[src/rtl/serial_add_pkg.sv]
// Shared definitions for the nibble-serial adder: nibble width,
// FSM state encoding and the nibble type used by the datapath.
package serial_add_pkg;

  localparam int NIBBLE_W = 4;

  typedef logic [NIBBLE_W-1:0] nibble_t;

  localparam logic [1:0] ST_IDLE = 2'd0;
  localparam logic [1:0] ST_RUN  = 2'd1;
  localparam logic [1:0] ST_DONE = 2'd2;

endpackage

[src/rtl/adder_four_bit.sv]
// Shared 4-bit ripple adder with carry-in and carry-out; the only adder
// in the serial add sequencer, reused once per nibble.
module adder_four_bit
  import serial_add_pkg::*;
(
  input  logic    i_cin,
  input  nibble_t i_a,
  input  nibble_t i_b,
  output nibble_t o_sum,
  output logic    o_cout
);

  logic [NIBBLE_W:0] w_full;

  assign w_full = {1'b0, i_a} + {1'b0, i_b} + {{NIBBLE_W{1'b0}}, i_cin};
  assign o_sum  = w_full[NIBBLE_W-1:0];
  assign o_cout = w_full[NIBBLE_W];

endmodule

[src/rtl/serial_add_seq.sv]
// Nibble-serial adder: {cout,sum} = a + b + cin computed one nibble per
// cycle, LSB first, through a single shared adder_four_bit.
// Optional macro SERIAL_ADD_SUB_EN adds a 'sub' input: a - b computed as
// a + ~b + 1, with cout = 1 meaning no borrow.
module serial_add_seq
  import serial_add_pkg::*;
#(
  parameter int NIBBLES = 4
) (
  input  logic                      clk,
  input  logic                      rst,
  input  logic                      start,
  input  logic [NIBBLE_W*NIBBLES-1:0] a,
  input  logic [NIBBLE_W*NIBBLES-1:0] b,
  input  logic                      cin,
`ifdef SERIAL_ADD_SUB_EN
  input  logic                      sub,
`endif
  output logic                      busy,
  output logic                      done,
  output logic [NIBBLE_W*NIBBLES-1:0] sum,
  output logic                      cout
);

  localparam int W     = NIBBLE_W * NIBBLES;
  localparam int CNT_W = (NIBBLES > 1) ? $clog2(NIBBLES) : 1;

  logic [1:0]       r_state;
  logic [W-1:0]     r_a;
  logic [W-1:0]     r_b;
  logic [W-1:0]     r_acc;
  logic [W-1:0]     r_sum;
  logic             r_cout;
  logic             r_carry;
  logic [CNT_W-1:0] r_cnt;

  nibble_t          w_aNib;
  nibble_t          w_bNib;
  nibble_t          w_nibSum;
  logic             w_nibCout;
  logic [W-1:0]     w_accNext;
  logic             w_lastNib;

  assign w_aNib    = r_a[int'(r_cnt)*NIBBLE_W +: NIBBLE_W];
  assign w_bNib    = r_b[int'(r_cnt)*NIBBLE_W +: NIBBLE_W];
  assign w_lastNib = (r_cnt == CNT_W'(NIBBLES - 1));

  adder_four_bit uNibAdder (
    .i_cin  (r_carry),
    .i_a    (w_aNib),
    .i_b    (w_bNib),
    .o_sum  (w_nibSum),
    .o_cout (w_nibCout)
  );

  // Accumulator with the current nibble result merged in, so the final
  // nibble can go straight to sum on the edge that leaves RUN.
  always_comb begin
    w_accNext = r_acc;
    w_accNext[int'(r_cnt)*NIBBLE_W +: NIBBLE_W] = w_nibSum;
  end

  // Sequencer: capture operands on start, walk the nibbles, publish result.
  always_ff @(posedge clk or posedge rst) begin
    if (rst) begin
      r_state <= ST_IDLE;
      r_a     <= '0;
      r_b     <= '0;
      r_acc   <= '0;
      r_sum   <= '0;
      r_cout  <= 1'b0;
      r_carry <= 1'b0;
      r_cnt   <= '0;
    end else begin
      case (r_state)
        ST_IDLE, ST_DONE: begin
          if (start) begin
            r_a     <= a;
`ifdef SERIAL_ADD_SUB_EN
            r_b     <= sub ? ~b : b;
            r_carry <= sub ? 1'b1 : cin;
`else
            r_b     <= b;
            r_carry <= cin;
`endif
            r_cnt   <= '0;
            r_state <= ST_RUN;
          end else begin
            r_state <= ST_IDLE;
          end
        end
        ST_RUN: begin
          r_acc   <= w_accNext;
          r_carry <= w_nibCout;
          if (w_lastNib) begin
            r_sum   <= w_accNext;
            r_cout  <= w_nibCout;
            r_cnt   <= '0;
            r_state <= ST_DONE;
          end else begin
            r_cnt   <= r_cnt + CNT_W'(1);
          end
        end
        default: r_state <= ST_IDLE;
      endcase
    end
  end

  assign busy = (r_state == ST_RUN);
  assign done = (r_state == ST_DONE);
  assign sum  = r_sum;
  assign cout = r_cout;

endmodule
[config.mk]
export PLATFORM = asap7
export DESIGN_NAME = serial_add_seq
export DESIGN_NICKNAME = d
export VERILOG_FILES = /design/src/rtl/serial_add_pkg.sv /design/src/rtl/adder_four_bit.sv /design/src/rtl/serial_add_seq.sv
export SDC_FILE = /design/constraint.sdc
export NUM_CORES = 1
export LEC_CHECK = 0
export BUFFER_PORTS_ARGS = -buffer_cell BUFx2_ASAP7_75t_R
export CAP_MARGIN = 15
export CORE_ASPECT_RATIO = 0.6
export CORE_MARGIN = 1
export CORE_UTILIZATION = 56
export CORNER = BC
export CTS_BUF_LIST = BUFx4_ASAP7_75t_R
export DETAILED_ROUTE_END_ITERATION = 10
export HOLD_SLACK_MARGIN = 15.0
export PLACE_DENSITY = 0.8
export SYNTH_ARGS = -nofsm -noshare
export SYNTH_HDL_FRONTEND = slang
export SYNTH_SLANG_ARGS = --single-unit
[constraint.sdc]
# times in ps, capacitances in fF
create_clock -name clk -period 400 [get_ports clk]
set_clock_uncertainty 10 [all_clocks]
set_input_delay 80 -clock clk [delete_from_list [all_inputs] [get_ports clk]]
set_output_delay 80 -clock clk [all_outputs]
set_load 0.5 [all_outputs]
[asap7_excerpts/config.mk]
# Excerpt of asap7/config.mk
# A value set with ?= is a default, which the design's own settings replace.
export DONT_USE_CELLS          = *x1p*_ASAP7* *xp*_ASAP7*
export DONT_USE_CELLS          += SDF* ICG*
export IO_PLACER_H             ?= M4
export IO_PLACER_V             ?= M5
export MIN_ROUTING_LAYER       ?= M2
export MIN_CLK_ROUTING_LAYER   ?= M4
export MAX_ROUTING_LAYER       ?= M7
[asap7_excerpts/tech.lef]
# Excerpt of asap7/lef/asap7_tech_1x_201209.lef
LAYER M2
  TYPE ROUTING ;
  DIRECTION HORIZONTAL ;
  WIDTH 0.018 ;
  PITCH 0.045 0.036 ;
END M2
LAYER M3
  TYPE ROUTING ;
  DIRECTION VERTICAL ;
  PITCH 0.036 ;
  WIDTH 0.018 ;
END M3
LAYER M4
  TYPE ROUTING ;
  DIRECTION HORIZONTAL ;
  PITCH 0.048 ;
  WIDTH 0.024 ;
END M4
LAYER M5
  TYPE ROUTING ;
  DIRECTION VERTICAL ;
  PITCH 0.048 ;
  WIDTH 0.024 ;
END M5
LAYER M6
  TYPE ROUTING ;
  DIRECTION HORIZONTAL ;
  PITCH 0.064 ;
  WIDTH 0.032 ;
END M6
LAYER M7
  TYPE ROUTING ;
  DIRECTION VERTICAL ;
  PITCH 0.064 ;
  WIDTH 0.032 ;
  TYPE ROUTING ;
  DIRECTION VERTICAL ;
END M7
# Excerpt of asap7/lef/asap7sc7p5t_28_R_1x_220121a.lef
SITE asap7sc7p5t
  CLASS CORE ;
  SIZE 0.054 BY 0.270 ;
END asap7sc7p5t
[asap7_excerpts/setRC.tcl]
# Excerpt of asap7/setRC.tcl
# Resistance in kohm and capacitance in fF, per um of wire. Final timing uses extracted values instead.
set_layer_rc -layer M2 -resistance 4.62311E-02 -capacitance 1.84542E-01
set_layer_rc -layer M3 -resistance 3.63251E-02 -capacitance 1.53955E-01
set_layer_rc -layer M4 -resistance 2.03083E-02 -capacitance 1.89434E-01
set_layer_rc -layer M5 -resistance 1.93005E-02 -capacitance 1.71593E-01
set_layer_rc -layer M6 -resistance 1.18619E-02 -capacitance 1.76146E-01
set_layer_rc -layer M7 -resistance 1.25311E-02 -capacitance 1.47030E-01
set_wire_rc -signal -resistance 3.23151E-02 -capacitance 1.73323E-01
set_wire_rc -clock -resistance 5.13971E-02 -capacitance 1.44549E-01
[asap7_excerpts/cells.lib]
/* An excerpt, not the whole library; the values are those that the flow read. Cells: for some kinds
   of gate, the type with the most total area after synthesis (run 1). It also covers part of the
   worst setup path after synthesis (run 1). Delay tables are given for some arcs of that path, cut
   to the rows and columns near its slews and loads. Of an arc's conditions, only those that set its
   delay on the path are kept. All files have the units and conditions of the first. Everything else
   is left out. */
/* asap7/lib/NLDM/asap7sc7p5t_AO_RVT_FF_nldm_211120.lib.gz */
library (asap7sc7p5t_AO_RVT_FF_nldm_211120) {
  delay_model : table_lookup;
  capacitive_load_unit (1,ff);
  leakage_power_unit : "1pW";
  time_unit : "1ps";
  voltage_unit : "1V";
  nom_temperature : 0;
  nom_voltage : 0.77;
  operating_conditions (PVT_0P77V_0C) {
    process : 1;
    temperature : 0;
    voltage : 0.77;
  }
  lu_table_template (delay_template_7x7_x1) {
    variable_1 : input_net_transition;
    variable_2 : total_output_net_capacitance;
  }
  cell (AO21x1_ASAP7_75t_R) {
    area : 0.08748;
    pin (Y) {
      direction : output;
      function : "(A1 * A2) + (B)";
      timing () {
        related_pin : "B";
        timing_sense : positive_unate;
        timing_type : combinational;
        when : "(!A1 * A2)";
        cell_fall (delay_template_7x7_x1) {
          index_1 ("5, 10");
          index_2 ("1.44, 2.88, 5.76");
          values ( \
            "17.1689, 20.9613, 27.8794", \
            "18.2854, 22.0666, 28.9953" \
          );
        }
      }
    }
    pin (A1) {
      direction : input;
      capacitance : 0.620008;
      rise_capacitance : 0.620008;
      fall_capacitance : 0.611597;
    }
    pin (A2) {
      direction : input;
      capacitance : 0.634173;
      rise_capacitance : 0.634173;
      fall_capacitance : 0.634001;
    }
    pin (B) {
      direction : input;
      capacitance : 0.634463;
      rise_capacitance : 0.626818;
      fall_capacitance : 0.634463;
    }
  }
  cell (AOI21x1_ASAP7_75t_R) {
    area : 0.11664;
    leakage_power () {
      value : 80.7926;
    }
    pin (Y) {
      direction : output;
      function : "(!A1 * !B) + (!A2 * !B)";
    }
    pin (A1) {
      direction : input;
      capacitance : 1.23979;
      rise_capacitance : 1.22328;
      fall_capacitance : 1.23979;
    }
    pin (A2) {
      direction : input;
      capacitance : 1.08977;
      rise_capacitance : 1.08884;
      fall_capacitance : 1.08977;
    }
    pin (B) {
      direction : input;
      capacitance : 1.24162;
      rise_capacitance : 1.24162;
      fall_capacitance : 1.23913;
    }
  }
}
/* asap7/lib/NLDM/asap7sc7p5t_INVBUF_RVT_FF_nldm_220122.lib.gz */
library (asap7sc7p5t_INVBUF_RVT_FF_nldm_211120) {
  lu_table_template (delay_template_7x7_x1) {
    variable_1 : input_net_transition;
    variable_2 : total_output_net_capacitance;
  }
  cell (BUFx2_ASAP7_75t_R) {
    area : 0.0729;
    pin (Y) {
      direction : output;
      function : "A";
      timing () {
        related_pin : "A";
        timing_sense : positive_unate;
        timing_type : combinational;
        cell_rise (delay_template_7x7_x1) {
          index_1 ("10, 20");
          index_2 ("5.76, 11.52");
          values ( \
            "20.7855, 28.5441", \
            "23.4934, 31.2509" \
          );
        }
      }
    }
    pin (A) {
      direction : input;
      capacitance : 0.577042;
      rise_capacitance : 0.577042;
      fall_capacitance : 0.576706;
    }
  }
}
/* asap7/lib/NLDM/asap7sc7p5t_OA_RVT_FF_nldm_211120.lib.gz */
library (asap7sc7p5t_OA_RVT_FF_nldm_211120) {
  cell (OA21x2_ASAP7_75t_R) {
    area : 0.10206;
    leakage_power () {
      value : 118.393;
    }
    pin (Y) {
      direction : output;
      function : "(A1 * B) + (A2 * B)";
    }
    pin (A1) {
      direction : input;
      capacitance : 0.618357;
      rise_capacitance : 0.61012;
      fall_capacitance : 0.618357;
    }
    pin (A2) {
      direction : input;
      capacitance : 0.64849;
      rise_capacitance : 0.64849;
      fall_capacitance : 0.648421;
    }
    pin (B) {
      direction : input;
      capacitance : 0.636321;
      rise_capacitance : 0.636321;
      fall_capacitance : 0.629252;
    }
  }
}
/* asap7/lib/NLDM/asap7sc7p5t_SIMPLE_RVT_FF_nldm_211120.lib.gz */
library (asap7sc7p5t_SIMPLE_RVT_FF_nldm_250407) {
  lu_table_template (delay_template_7x7) {
    variable_1 : input_net_transition;
    variable_2 : total_output_net_capacitance;
  }
  cell (AND2x2_ASAP7_75t_R) {
    area : 0.08748;
    cell_leakage_power : 91.3895;
    leakage_power () {
      value : 91.3895;
    }
    pin (Y) {
      direction : output;
      function : "(A * B)";
    }
    pin (A) {
      direction : input;
      capacitance : 0.565527;
      rise_capacitance : 0.565527;
      fall_capacitance : 0.554236;
    }
    pin (B) {
      direction : input;
      capacitance : 0.577011;
      rise_capacitance : 0.576139;
      fall_capacitance : 0.577011;
    }
  }
  cell (FAx1_ASAP7_75t_R) {
    area : 0.20412;
    pin (CON) {
      direction : output;
      function : "(!A * !B) + (!A * !CI) + (!B * !CI)";
    }
    pin (SN) {
      direction : output;
      function : "(A * B * !CI) + (A * !B * CI) + (!A * B * CI) + (!A * !B * !CI)";
      timing () {
        related_pin : "CI";
        timing_sense : positive_unate;
        timing_type : combinational;
        when : "(!A * B)";
        cell_fall (delay_template_7x7) {
          index_1 ("5, 10, 20");
          index_2 ("1.44, 2.88, 5.76");
          values ( \
            "35.3848, 53.402, 89.0951", \
            "36.8233, 54.9027, 90.6886", \
            "39.8049, 57.9584, 93.8075" \
          );
        }
      }
    }
    pin (A) {
      direction : input;
      capacitance : 2.04328;
      rise_capacitance : 2.04328;
      fall_capacitance : 2.0414;
    }
    pin (B) {
      direction : input;
      capacitance : 2.24198;
      rise_capacitance : 2.23871;
      fall_capacitance : 2.24198;
    }
    pin (CI) {
      direction : input;
      capacitance : 1.65129;
      rise_capacitance : 1.64904;
      fall_capacitance : 1.65129;
    }
  }
  cell (NAND2x1_ASAP7_75t_R) {
    area : 0.08748;
    cell_leakage_power : 73.0228;
    leakage_power () {
      value : 73.0228;
    }
    pin (Y) {
      direction : output;
      function : "(!A) + (!B)";
      timing () {
        related_pin : "A";
        timing_sense : negative_unate;
        timing_type : combinational;
        cell_fall (delay_template_7x7) {
          index_1 ("10, 20, 40, 80");
          index_2 ("0.72, 1.44");
          values ( \
            "6.52672, 8.19198", \
            "7.63134, 9.55224", \
            "8.94421, 11.3913", \
            "9.953, 13.2663" \
          );
        }
      }
    }
    pin (A) {
      direction : input;
      capacitance : 1.07898;
      rise_capacitance : 1.07898;
      fall_capacitance : 1.04531;
    }
    pin (B) {
      direction : input;
      capacitance : 1.08055;
      rise_capacitance : 1.07894;
      fall_capacitance : 1.08055;
    }
  }
}
/* asap7/lib/NLDM/asap7sc7p5t_SEQ_RVT_FF_nldm_220123.lib */
library (asap7sc7p5t_SEQ_RVT_FF_nldm_220123) {
  lu_table_template (delay_template_7x7) {
    variable_1 : input_net_transition;
    variable_2 : total_output_net_capacitance;
  }
  cell (DFFASRHQNx1_ASAP7_75t_R) {
    area : 0.37908;
    leakage_power () {
      value : 190.671;
    }
    pin (QN) {
      direction : output;
      function : "IQN";
      timing () {
        related_pin : "CLK";
        timing_sense : non_unate;
        timing_type : rising_edge;
        cell_rise (delay_template_7x7) {
          index_1 ("5, 10, 20");
          index_2 ("2.88, 5.76");
          values ( \
            "46.3054, 55.9834", \
            "47.8334, 57.5094", \
            "50.5411, 60.2201" \
          );
        }
      }
    }
    pin (CLK) {
      direction : input;
      capacitance : 0.503152;
      rise_capacitance : 0.503152;
      fall_capacitance : 0.502958;
    }
    pin (D) {
      direction : input;
      capacitance : 0.623429;
      rise_capacitance : 0.623429;
      fall_capacitance : 0.620511;
    }
    pin (RESETN) {
      direction : input;
      capacitance : 0.802909;
      rise_capacitance : 0.802909;
      fall_capacitance : 0.800303;
    }
    pin (SETN) {
      direction : input;
      capacitance : 1.16446;
      rise_capacitance : 1.16211;
      fall_capacitance : 1.16446;
    }
    ff (IQN,IQNN) {
      clear : "!SETN";
      clocked_on : "CLK";
      next_state : "!D";
      preset : "!RESETN";
    }
  }
}
Word level (Yosys, flattened, before mapping)
Index checks and enable logic that the tools add are counted.
{ "op_classes": {"bitwise_logic": 0, "addsub": 4, "n_mul": 0, "n_lt_le_gt_ge": 0, "reduce_logical": 6, "n_eq_ne": 5, "shift": 4, "muxes": 9, "div": 0} }
{ "ops": {"columns": ["operator", "count"], "rows": [
  ["4-bit negator with 33-bit output", 1],
  ["4-bit by 33-bit variable shift with 16-bit output (first input constant)", 1],
  ["4-bit by 33-bit indexed part select with 16-bit output", 1],
  ["16-bit by 5-bit indexed part select with 4-bit output", 2],
  ["16-bit bitwise mux", 1],
  ["2-bit one-hot mux with 2 select lines", 2],
  ["2-bit two-way mux", 3],
  ["2-bit AND reduction", 3],
  ["4-bit by 4-bit adder with 5-bit output", 1],
  ["5-bit by 1-bit adder with 5-bit output", 1],
  ["2-bit equality test (second input constant)", 2],
  ["2-bit by 1-bit adder with 2-bit output (second input constant)", 1],
  ["2-bit by 1-bit equality test with 1-bit output (second input constant)", 1],
  ["2-bit logical NOT", 1],
  ["1-bit two-way mux", 2],
  ["2-bit by 1-bit inequality test with 1-bit output (second input constant)", 1],
  ["2-bit inequality test (second input constant)", 1],
  ["1-bit one-hot mux with 2 select lines", 1],
  ["2-bit nonzero test", 1],
  ["2-bit OR reduction", 1]
]} }
{ "totals": {"elab_cells": 36, "output_inout_bits": 19, "ram_bits": 0, "inputBits": 36, "romBits": 0, "n_memories": 0, "latchBits": 0, "regBits": 70} }

Logic depth before layout (Yosys ltp)
Gate-level depths: netlist (run 1).
{ "depth": {"depth_word": 5, "mapped_depth": 11, "ltp_nobuf": 9} }

Modules after synthesis
A second synthesis (run 1) with hierarchy kept.
{ "unflattened": {"hier_cells": 333, "hier_area_um2": 49.557} }
{ "by_module_without_submodules": {"columns": ["module", "n_inst", "area_per_inst_um2", "cells_per_inst"], "rows": [
  ["serial_add_seq", 1, 47.764, 319],
  ["adder_four_bit", 1, 1.793, 14]
]} }

Worst setup path before layout (run 1)
Ideal clock, no wire load.
{ "synth_path": {"path_type": "reg-to-reg", "start": "register r_cnt[1]", "end": "register r_acc[5]", "arrival_ps": 266.9, "t_required_ps": 374.8, "period_less_slack_ps": 292.1, "setup_ps": 15.2, "path_stages_with_launch": 11, "slack_ps": 107.9, "path_cell_list": "DFFASRHQNx1 BUFx3 BUFx2 NAND2x1 OA211x2 AO21x1 FAx1 INVx1 FAx1 AND2x2 AOI21x1"} }
{ "synth_between": {"elab_chain_cells": 5, "elab_cells_between_ends": 8} }
{ "synth_rtl": {"columns": ["element", "line_no", "rtl"], "rows": [
  ["start: declaration", "serial_add_seq.sv:35", "logic [CNT_W-1:0] r_cnt;"],
  ["start signal: assignment", "serial_add_seq.sv:101", "r_cnt <= r_cnt + CNT_W'(1);"],
  ["16-bit by 5-bit indexed part select with 4-bit output, on equally long branches", "serial_add_seq.sv:44, serial_add_seq.sv:45", null],
  ["4-bit by 4-bit adder with 5-bit output", "adder_four_bit.sv:15", "assign w_full = {1'b0, i_a} + {1'b0, i_b} + {{NIBBLE_W{1'b0}}, i_cin};"],
  ["5-bit by 1-bit adder with 5-bit output", "adder_four_bit.sv:15", null],
  ["4-bit by 33-bit indexed part select with 16-bit output", "serial_add_seq.sv:60", "w_accNext[int'(r_cnt)*NIBBLE_W +: NIBBLE_W] = w_nibSum;"],
  ["16-bit bitwise mux (*)", "serial_add_seq.sv:60", null],
  ["end signal: assignment", "serial_add_seq.sv:93", "r_acc <= w_accNext;"],
  ["end: declaration", "serial_add_seq.sv:31", "logic [W-1:0] r_acc;"]
]} }
Every way passes the cells marked *; elsewhere a longest branch is shown, timed or not.
A chain may end at the register's enable or synchronous reset.

Worst setup path in the final report (run 1)
{ "layout_path": {"start": "register r_cnt[0]", "end": "register r_sum[13] (netlist: sum[13])"} }
{ "layout_between": {"elab_chain_cells": 5, "elab_cells_between_ends": 10} }
{ "layout_rtl": {"columns": ["element", "line_no", "rtl"], "rows": [
  ["16-bit by 5-bit indexed part select with 4-bit output, on equally long branches", "serial_add_seq.sv:44, serial_add_seq.sv:45", null],
  ["4-bit by 4-bit adder with 5-bit output", "adder_four_bit.sv:15", null],
  ["5-bit by 1-bit adder with 5-bit output", "adder_four_bit.sv:15", null],
  ["4-bit by 33-bit indexed part select with 16-bit output", "serial_add_seq.sv:60", null],
  ["16-bit bitwise mux", "serial_add_seq.sv:60", null],
  ["end signal: assignment", "serial_add_seq.sv:96", "r_sum <= w_accNext;"],
  ["end: declaration", "serial_add_seq.sv:32", "logic [W-1:0] r_sum;"]
]} }
Several ways; a longest one is shown, not always the timed one.

The excerpt's cells in the synthesized netlist (run 1)
{ "synth_cells_by_type": {"columns": ["cell", "count", "area_um2"], "rows": [
  ["DFFASRHQNx1", 66, 25.019],
  ["NAND2x1", 52, 4.549],
  ["OA21x2", 38, 3.878],
  ["AND2x2", 23, 2.012],
  ["AOI21x1", 16, 1.866],
  ["AO21x1", 13, 1.137],
  ["BUFx2", 12, 0.875],
  ["FAx1", 2, 0.408],
  ["other types (23)", 97, 9.200],
  ["all cells", 319, 48.945]
]} }

Slew, load and delay along the worst setup path after synthesis (run 1)
Ideal clock, no wire load.
{ "synth_launch": {"path_type": "reg-to-reg", "launch_clock_arrival_ps": 0.0} }
{ "synth_path_arcs": {"columns": ["cell", "pins", "edge_in_out", "input_slew_ps", "output_load_fF", "arc_delay_ps"], "rows": [
  ["DFFASRHQNx1", "CLK to QN", "rise to rise", 0.0, 3.28, 46.1],
  ["BUFx3", "A to Y", "rise to rise", 29.7, 6.11, 22.5],
  ["BUFx2", "A to Y", "rise to rise", 15.8, 6.85, 23.8],
  ["NAND2x1", "A to Y", "rise to fall", 23.3, 0.43, 7.0],
  ["OA211x2", "B to Y", "fall to fall", 8.5, 0.63, 25.1],
  ["AO21x1", "B to Y", "fall to fall", 9.2, 2.24, 20.2],
  ["FAx1", "B to CON", "fall to rise", 14.5, 2.40, 26.6],
  ["INVx1", "A to Y", "rise to fall", 42.8, 1.65, 14.1],
  ["FAx1", "CI to SN", "fall to fall", 17.5, 2.22, 48.9],
  ["AND2x2", "A to Y", "fall to fall", 38.9, 1.24, 24.5],
  ["AOI21x1", "B to Y", "fall to rise", 7.9, 0.62, 8.1]
]} }
{ "synth_capture": {"arrival_ps": 266.9, "t_required_ps": 374.8, "slack_ps": 107.9} }

==> results of run 1 <==
[path summary, 6_finish.rpt]
check,start,slack [ps],to,cells past startpoint
worst max-delay path,r_cnt[0],97,sum[13],9
worst min register to register,r_acc[8],31,r_acc[8],1
min in group asynchronous,rst,55,sum[3],2
worst min-delay path,r_acc[8],31,r_acc[8],1
max in group asynchronous,rst,253,sum[7],2
worst max register to register,r_cnt[0],97,sum[13],9
[metal layers]
layer | GRT usage | vias up | part of all wire
M1 | - | 1197 | -
M2 | 0.220 | 1765 | 0.41
M3 | 0.131 | 218 | 0.41
M4 | 0.0418 | 37 | 0.13
M5 | 0.0342 | 0 | 0.041
M6 | 0 | 0 | 0
M7 | 0 | - | 0
[cells in the final DEF (no fill, tap or decap), types with 2 or more instances in the layout]
cell,netlist,routed
AND2x2,23,23
AND3x1,3,3
AO211x2,6,6
AO21x1,13,13
AO32x1,2,2
AOI21x1,16,16
BUFx2,12,54
BUFx3,2,2
BUFx4,0,11
DFFASRHQNx1,66,66
FAx1,2,2
INVx1,32,31
INVx2,2,5
MAJx2,2,2
NAND2x1,52,51
NOR2x1,13,13
OA211x2,9,9
OA21x2,38,38
OAI21x1,5,5
OR2x2,2,2
OR3x1,4,4
TIEHIx1,1,66
XNOR2x2,2,2
[logic make-up (layout without fill, tap and decap cells)]
group	Yosys count	after routing	synth area share
and+or+nand+nor	100	100	0.181
AOI/OAI and AO/OA	94	94	0.223
DFF	66	66	0.511
buffers and inverters	52	104	0.0643
adders and majority gates	4	4	0.0137
xor gates and xnor gates	2	2	0.00655
other	1	66	0.000894
[sequential cells by signal, indices dropped and copies added, names as in the netlist]
signal and count:
sum 16, cout 1, r_b 16, r_state 2
r_cnt 2, r_carry 1, r_a 16, r_acc 12
[worst max-delay path: cells and delay by family (launching register included)]
family                     cells  cell delay [ps]
AOI/OAI and AO/OA              3               63
and+or+nand+nor                1               28
buffers and inverters          3               60
DFF                            1               40
adders and majority gates      2               85
[cell type report]
| class | instances | area (sq um) |
|---|---|---|
| clock buffer | 11 | 1.12 |
| clock inverter | 2 | 0.117 |
| fill | 481 | 27.3 |
| inverter | 34 | 1.53 |
| multi-input combinational | 200 | 20.8 |
| sequential | 66 | 25.0 |
| tap | 52 | 1.52 |
| tie | 66 | 2.89 |
| timing repair buffer | 57 | 4.26 |
[cell usage after synthesis (2+ instances only)]
| library cell | n | area (sq um) |
|---|---|---|
| DFFASRHQNx1 | 66 | 25.0 |
| NAND2x1 | 52 | 4.55 |
| OA21x2 | 38 | 3.88 |
| INVx1 | 32 | 1.40 |
| AND2x2 | 23 | 2.01 |
| AOI21x1 | 16 | 1.87 |
| AO21x1 | 13 | 1.14 |
| NOR2x1 | 13 | 1.14 |
| BUFx2 | 12 | 0.875 |
| OA211x2 | 9 | 1.05 |
| AO211x2 | 6 | 1.40 |
| OAI21x1 | 5 | 0.583 |
| BUFx6f | 4 | 0.583 |
| OR3x1 | 4 | 0.350 |
| AND3x1 | 3 | 0.262 |
| AO32x1 | 2 | 0.233 |
| BUFx3 | 2 | 0.175 |
| FAx1 | 2 | 0.408 |
| INVx2 | 2 | 0.117 |
| MAJx2 | 2 | 0.262 |
| OR2x2 | 2 | 0.175 |
| XNOR2x2 | 2 | 0.321 |
[report_power, final]
group / leakage (nW) / total (mW) / switching (mW) / internal (mW)
clock network: 0.902 / 0.147 / 0.0797 / 0.0669
logic: 17.7 / 0.832 / 0.432 / 0.400
registers: 8.00 / 0.533 / 0.0914 / 0.442
[per-stage QoR]
stage	instance area, sq um	utilization	setup slack (ps)	std cells	hold WS [ps]
global placement	56.0	0.662	105	475	29.4
global route	57.2	0.677	83.7	488	32.1
finish	57.2	0.677	97.2	488	30.9
detailed placement	56.0	0.662	99.1	475	30.2
CTS	57.2	0.677	97.4	488	30.5
floorplan	51.8	-	108	384	28.0
==> results.md, run 1 <==
- Slew at the pin closest to its max-slew limit: 262 ps
- Mean Syn Cell Area: 0.153 sq um
- PostCTS Resize Cnt: 0
- Total GRT Usage: 0.0848
- Die W: 14.1 um
- CTS buffer count: 9
- WS Path Type: flop to flop
- Crit path max fanout: 16
- DR WL M3: 355 um
- Cells after synthesis: 319
- Starting DRT DRC Count: 141
- Setup TNS: 0 ps
- Largest net degree at the start of global routing: 67
- CP dominant cell by count: FAx1
- Setup bufs post-CTS: 0
- WL M2: 354 um
- Hold bufs inserted after CTS: 0
- Via density: 6.59
- Drt total wl: 861 um
- PortBufs: 54
- Fin crit share: 0.757
- Most used flip-flop cell after synthesis: DFFASRHQNx1
- CTS H-tree lvls: 3
- Initial Util: 0.579
- Diode count: 0
- Netlist cell types: 31
- Placeable Area: 84.5 sq um
- GRT overflow: 0
- WP data required: 421 ps
- Clock Tree Buf Depth: 2
- Final-report max-slew violation count: 0
- First-pass GRT wire length: 1370 um
- M4 Routed Length: 116 um
- FF+latch count, synth: 66
- Max_cap viols: 0
- CTS tree: built
- Cell Chain, Critical Path: BUFx3 > INVx2 > OA211x2 > AO21x1 > FAx1 > INVx1 > FAx1 > AND2x2 > AOI21x1
- Wirelength per Cell: 1.76 um
- Status: finished, final reports clean
- Pwr Total: 1.51 mW
- Final worst path period need: 303 ps
- Pwr per Cell Area: 26400 mW/mm^2
- Maximum VDD drop: 7.11 mV
- RSZ-0062 raised after global routing: no
- Die Span Y: 9.24 um
- Root buffer cell: BUFx4
- # IOs: 55
- Mapped cell area: 48.9 sq um
- DIE AREA: 130 sq um
- Relative slew slack: 0.182
- Vias in the first global route: 2862
- Clk Latency, worst-skew pair: 46 ps
- Ys async rst share: 1.00
- Worst hold path type: flop to flop
- Critical Path Max Stage Delay: 55 ps
- CTS clk-pin slew, worst paths: 15 ps
- CP Capture Type: flop
- GP Congestion: 0.531
- WP data arrival: 324 ps
- Via count: 3217
- Post-DRT Antenna Nets: 0
- DRC Markers: 0
- Layout Area Growth over Synthesis: 16.9%
- Nets: 472
- Final setup viols: 0
- 1st-pass router iterations: 4
- Sink Count: 66
- Synth warn: 1
- Rows: 26
- Share of cells above drive strength 1: 0.360
- Placed wire-length estimate: 644 um
- Max Freq: 3.30 GHz
- Final Hold Viols: 0
- LEAKAGE: 26.6 nW
- Critical Path Start Type: flop
- Critical path's slowest cell: FAx1
- Seq/Total Area, Yosys: 0.511
Power figures use the tool's default switching activity.
==> run 2, diff against run 1 <==
==> constraint.sdc (replaced) <==
# times in ps, capacitances in fF
create_clock -name clk -period 281 [get_ports clk]
set_clock_uncertainty 10 [all_clocks]
set_input_delay 56.2 -clock clk [delete_from_list [all_inputs] [get_ports clk]]
set_output_delay 56.2 -clock clk [all_outputs]
set_load 0.5 [all_outputs]
==> run 2 against run 1 <==
Fmax grew 11%. Sequential power grew 43%. Largest power group unchanged. Routed wire length grew 3.1%. Non-clock buffer count grew 43. Global-route usage grew 0.35 points. Sequential cell count is the same. Via count grew 5.3%. Combinational power grew 49%. Cell count grew 9.2%. Cell area grew 6.0%. Clock-buffer cell count shrank 1. Sequential share of layout area shrank 2.5 points.
==> results.md, run 2 (synthesis results as in run 1) <==
- Relative slew slack: 0.637
- Nets: 515
- Largest net degree at the start of global routing: 38
- Fin crit share: 0.971
- M2 usage: 0.220
- DRC Markers: 0
- Diode count: 0
- Worst hold path type: input pin to asynchronous set/reset pin
- Sink Count: 66
- Status: finished, final reports clean
- FF+latch area: 25.0 sq um
- CTS H-tree lvls: 3
- GP Congestion: 0.553
- Commonest non-fill, non-tap cell in the layout: BUFx2
- CTS clk-pin slew, worst paths: 16 ps
- Layout Area Growth over Synthesis: 24.0%
- M4 usage: 0.0372
- Root buffer cell: BUFx4
- DIE AREA: 130 sq um
- Clock Tree Buf Depth: 2
- Multi-input logic area: 20.8 sq um
- Max_cap viols: 0
- Rows: 26
- Final Hold Viols: 0
- Logic pwr share: 0.560
- P_int: 1.34 mW
- Sw Pwr: 0.881 mW
- Inst Count DP: 483
- Slew at the pin closest to its max-slew limit: 116 ps
- Max Freq: 3.66 GHz
- Clock share of power: 0.097
- Vias in the first global route: 3145
- Via density: 6.36
- WS Path Type: flop to flop
- Final setup viols: 0
- PortBufs: 54
- Most frequent cells in the layout: 87 x BUFx2, 66 x DFFASRHQNx1, 66 x TIEHIx1, 51 x NAND2x1, 38 x OA21x2
- Setup slack, reg-to-reg: 8 ps
- PnR worst setup slack: 8.12 ps
- GRT overflow: 0
- Die W: 14.1 um
- # IOs: 55
- LEAKAGE: 28.9 nW
- Via count: 3389
- Wirelength per Cell: 1.67 um
- Post-DRT Antenna Nets: 0
- Clk Latency, worst-skew pair: 46 ps
- Placeable Area: 84.5 sq um
- Fillers: 424
- Final worst path period need: 273 ps
- WP data arrival: 294 ps
- Busiest grt layer: M2
- CP Capture Type: flop
- RSZ-0062 raised after global routing: no
- Drt total wl: 888 um
- Placed wire-length estimate: 659 um
- First-pass GRT wire length: 1470 um
- Total GRT Usage: 0.0883
- Final-report max-slew violation count: 0
- Non-filler cells, final: 533
- CTS buffer count: 9
- WP data required: 302 ps
- Worst hold margin: 17.4 ps
- 1st-pass router iterations: 3
- Starting DRT DRC Count: 118
- M3 Resource Use GR: 0.150
- Maximum VDD drop: 12.2 mV
- Share of cells above drive strength 1: 0.420
- Initial Util: 0.579
- Pre-CTS worst setup slack: -0.402 ps
- Critical Path Start Type: flop
- Sw Ratio: 0.397
- Crit path max fanout: 9
- Die Span Y: 9.24 um
- Sequential Power Share: 0.344
- Pwr per Cell Area: 36500 mW/mm^2
- CTS tree: built
run 2: cell type report:
type | instances | area share
clock buffers | 10 | 0.0168
clock inverters | 5 | 0.00505
inverters | 34 | 0.0252
multi-input cells | 200 | 0.343
flip-flops and latches | 66 | 0.412
well taps | 52 | 0.0250
tie cells | 66 | 0.0476
repair buffers | 100 | 0.125
run 2: per-stage QoR:
step / utilization / total power, mW / setup TNS, ps / cell area [sq um]
after floorplan: - / 1.84 / -14.4 / 51.9
after global placement: 0.671 / 1.96 / 0 / 56.8
after detailed placement: 0.671 / 1.97 / -0.628 / 56.8
after CTS: 0.717 / 2.22 / 0 / 60.6
after global routing: 0.718 / 2.30 / 0 / 60.7
final: 0.718 / 2.22 / 0 / 60.7
run 2: routing by layer:
layer / up-vias / wire length, um
M5: 0 / 36
M7: - / 0
M2: 1834 / 351
M3: 237 / 383
M1: 1285 / -
M6: 0 / 0
M4: 33 / 117
run 2: path summary, 6_finish.rpt:
kind                               start  endpoint  cells past startpoint
worst max register to register  r_cnt[1]  r_acc[3]                      9
min in group clk                     cin   r_carry                      4
worst max-delay path            r_cnt[1]  r_acc[3]                      9
worst min register to register   sum[12]   sum[12]                      1
worst min-delay path                 rst    sum[0]                      2
max in group asynchronous            rst   r_a[14]                      3
run 2: critical path, stage by stage (launching register included):
cell and delay, ps:
DFFASRHQNx1 63, INVx1 36, OAI21x1 10, AO21x1 20, FAx1 21, BUFx3 19
AO32x1 20, NAND3x1 8, AO32x1 36, AOI21x1 14
run 2: repair_timing:
action	4_1_cts	5_1_grt
pin swaps	1	0
setup endpoints to repair	4	9
gates resized for setup	0	0
hold buffers	33	0
setup buffers	1	1
hold endpoints to repair	33	0
run 2: power by group through the flow:
stage / Clock [mW] / Sequential [mW] / Combinational (mW)
3_3_place_gp: 0 / 0.771 / 1.19
6_report: 0.214 / 0.762 / 1.24
5_1_grt: 0.227 / 0.770 / 1.30
3_5_place_dp: 0 / 0.771 / 1.20
4_1_cts: 0.216 / 0.762 / 1.24
2_1_floorplan: 0 / 0.751 / 1.08
==> run 3, diff against run 2 <==
--- a/config.mk
+++ b/config.mk
@@ -11,7 +11,7 @@
 export CORE_MARGIN = 1
 export CORE_UTILIZATION = 56
 export CORNER = BC
-export CTS_BUF_LIST = BUFx4_ASAP7_75t_R
+export CTS_BUF_LIST = BUFx4_ASAP7_75t_R BUFx8_ASAP7_75t_R
 export DETAILED_ROUTE_END_ITERATION = 10
 export HOLD_SLACK_MARGIN = 15.0
 export PLACE_DENSITY = 0.8
==> constraint.sdc (replaced) <==
# times in ps, capacitances in fF
create_clock -name clk -period 270 [get_ports clk]
set_clock_uncertainty 10 [all_clocks]
set_input_delay 54 -clock clk [delete_from_list [all_inputs] [get_ports clk]]
set_output_delay 54 -clock clk [all_outputs]
set_load 0.5 [all_outputs]
==> run 3 against run 2 <==
Register-to-register slack improved by 4 ps. Total power is 6.6% higher. Setup slack better by 3.9 ps. Sequential power increased by 3.3%. Critical endpoint is now r_acc[7].
==> results.md, run 3 (synthesis results as in run 1) <==
- CTS tree: built
- Clock Tree Buf Depth: 2
- Pwr Total: 2.36 mW
- Drt total wl: 913 um
- CP Capture Type: flop
- Post-placement cell area: 56.7 sq um
- Relative slew slack: 0.690
- Slew at the pin closest to its max-slew limit: 99.3 ps
- Vias in the first global route: 3124
- Worst hold path type: input pin to asynchronous set/reset pin
- Critical Path Start Type: flop
- Worst hold margin: 16.8 ps
- Sink Count: 66
- WP data required: 292 ps
- Fin crit share: 0.955
- Layout Area Growth over Synthesis: 24.8%
- GP Congestion: 0.544
- Setup TNS: 0 ps
- PostCTS Resize Cnt: 0
- Inst Count DP: 482
- # IOs: 55
- Die W: 14.1 um
- CTS clk-pin slew, worst paths: 15 ps
- Crit path max fanout: 11
- Commonest non-fill, non-tap cell in the layout: BUFx2
- WS Path Type: flop to flop
- Final-report max-slew violation count: 0
- Final worst path period need: 258 ps
- Max Freq: 3.88 GHz
- DRC Markers: 0
- Clk Latency, worst-skew pair: 46 ps
- Fillers: 440
- Initial Util: 0.579
- Via count: 3380
- CP delay by family, top: compound AO/OA/AOI/OAI gates
- Most frequent cells in the layout: 87 x BUFx2, 66 x DFFASRHQNx1, 66 x TIEHIx1, 51 x NAND2x1, 38 x OA21x2
- Max_cap viols: 0
- Share of cells above drive strength 1: 0.420
- Largest net degree at the start of global routing: 67
- DIE AREA: 130 sq um
- CP dominant cell by count: AO32x1
- Wirelength per Cell: 1.71 um
- Final setup viols: 0
- Nets: 514
- Post-DRT Antenna Nets: 0
- Pre-CTS worst setup slack: -14.3 ps
- Post-route cell area: 61.1 sq um
- CTS buffer count: 9
- Starting DRT DRC Count: 96
- PortBufs: 54
- Pwr per Cell Area: 38700 mW/mm^2
- Critical path's slowest cell: DFFASRHQNx1
- Root buffer cell: BUFx4
- Status: finished, final reports clean
- Diode count: 0
- Final Hold Viols: 0
- WP data arrival: 280 ps
- Placed wire-length estimate: 659 um
- CTS H-tree lvls: 3
- 1st-pass router iterations: 3
- PnR worst setup slack: 12.0 ps
- CP bufs+invs: 3
- Placeable Area: 84.5 sq um
- Maximum VDD drop: 11.1 mV
- Layout Utilization: 0.722
- GRT overflow: 0
- WL M2: 358 um
- DR WL M3: 411 um
- Die Span Y: 9.24 um
- Multi-input logic area: 20.8 sq um
- Total GRT Usage: 0.0920
- Non-filler cells, final: 533
- Critical Path Max Stage Delay: 43 ps
- FF+latch area: 25.0 sq um
- First-pass GRT wire length: 1520 um
- LEAKAGE: 29.4 nW
- Cell Chain, Critical Path: BUFx6f > INVx1 > OAI21x1 > AO21x1 > FAx1 > BUFx3 > AO32x1 > NAND3x1 > AO32x1 > AOI21x1
- Via density: 6.34
- Rows: 26
- RSZ-0062 raised after global routing: no
- M4 Routed Length: 108 um
-- run 3: changes by cell type in the layout (fill, tap and decap cells not counted) --
cell,change
BUFx6f,+2
BUFx4,+2
BUFx3,-3
BUFx8,+2
INVx2,-3
-- run 3: path summary, 6_finish.rpt --
path                            depth (start not counted)  endpoint  startpoint  slack (ps)
worst min register to register                          1   sum[12]     sum[12]          30
max in group asynchronous                               3    r_b[1]         rst         200
worst min-delay path                                    3    sum[3]         rst          17
min in group clk                                        4   r_carry         cin          20
worst max register to register                         10  r_acc[7]    r_cnt[1]          12
worst max-delay path                                   10  r_acc[7]    r_cnt[1]          12
-- run 3: where the power goes --
| group | internal, mW | switching (mW) | leakage [nW] |
|---|---|---|---|
| registers | 0.653 | 0.134 | 8.00 |
| logic | 0.645 | 0.663 | 20.1 |
| clock network | 0.141 | 0.127 | 1.30 |
| total | 1.44 | 0.923 | 29.4 |
-- run 3: per-layer routing --
layer / vias to the layer above / track usage / part of all wire
M1: 1284 / - / -
M2: 1864 / 0.225 / 0.39
M3: 199 / 0.158 / 0.45
M4: 33 / 0.0467 / 0.12
M5: 0 / 0.0290 / 0.038
M6: 0 / 0 / 0
M7: - / 0 / 0
-- run 3: worst min-delay path, stage by stage --
cell	delay [ps]
BUFx2	11
INVx2	5
BUFx6f	28
-- run 3: area by class of cell --
| class | instances | area share |
|---|---|---|
| tie cells | 66 | 0.0473 |
| inverters | 34 | 0.0251 |
| clock inverters | 2 | 0.00215 |
| flip-flops and latches | 66 | 0.410 |
| multi-input cells | 200 | 0.340 |
| well taps | 52 | 0.0248 |
| clock buffers | 14 | 0.0258 |
| repair buffers | 99 | 0.125 |
-- run 3: what timing repair did --
| item | 4_1_cts | 5_1_grt |
|---|---|---|
| setup buffers | 2 | 0 |
| hold endpoints to repair | 33 | 0 |
| setup endpoints to repair | 10 | 0 |
| hold buffers | 33 | 0 |
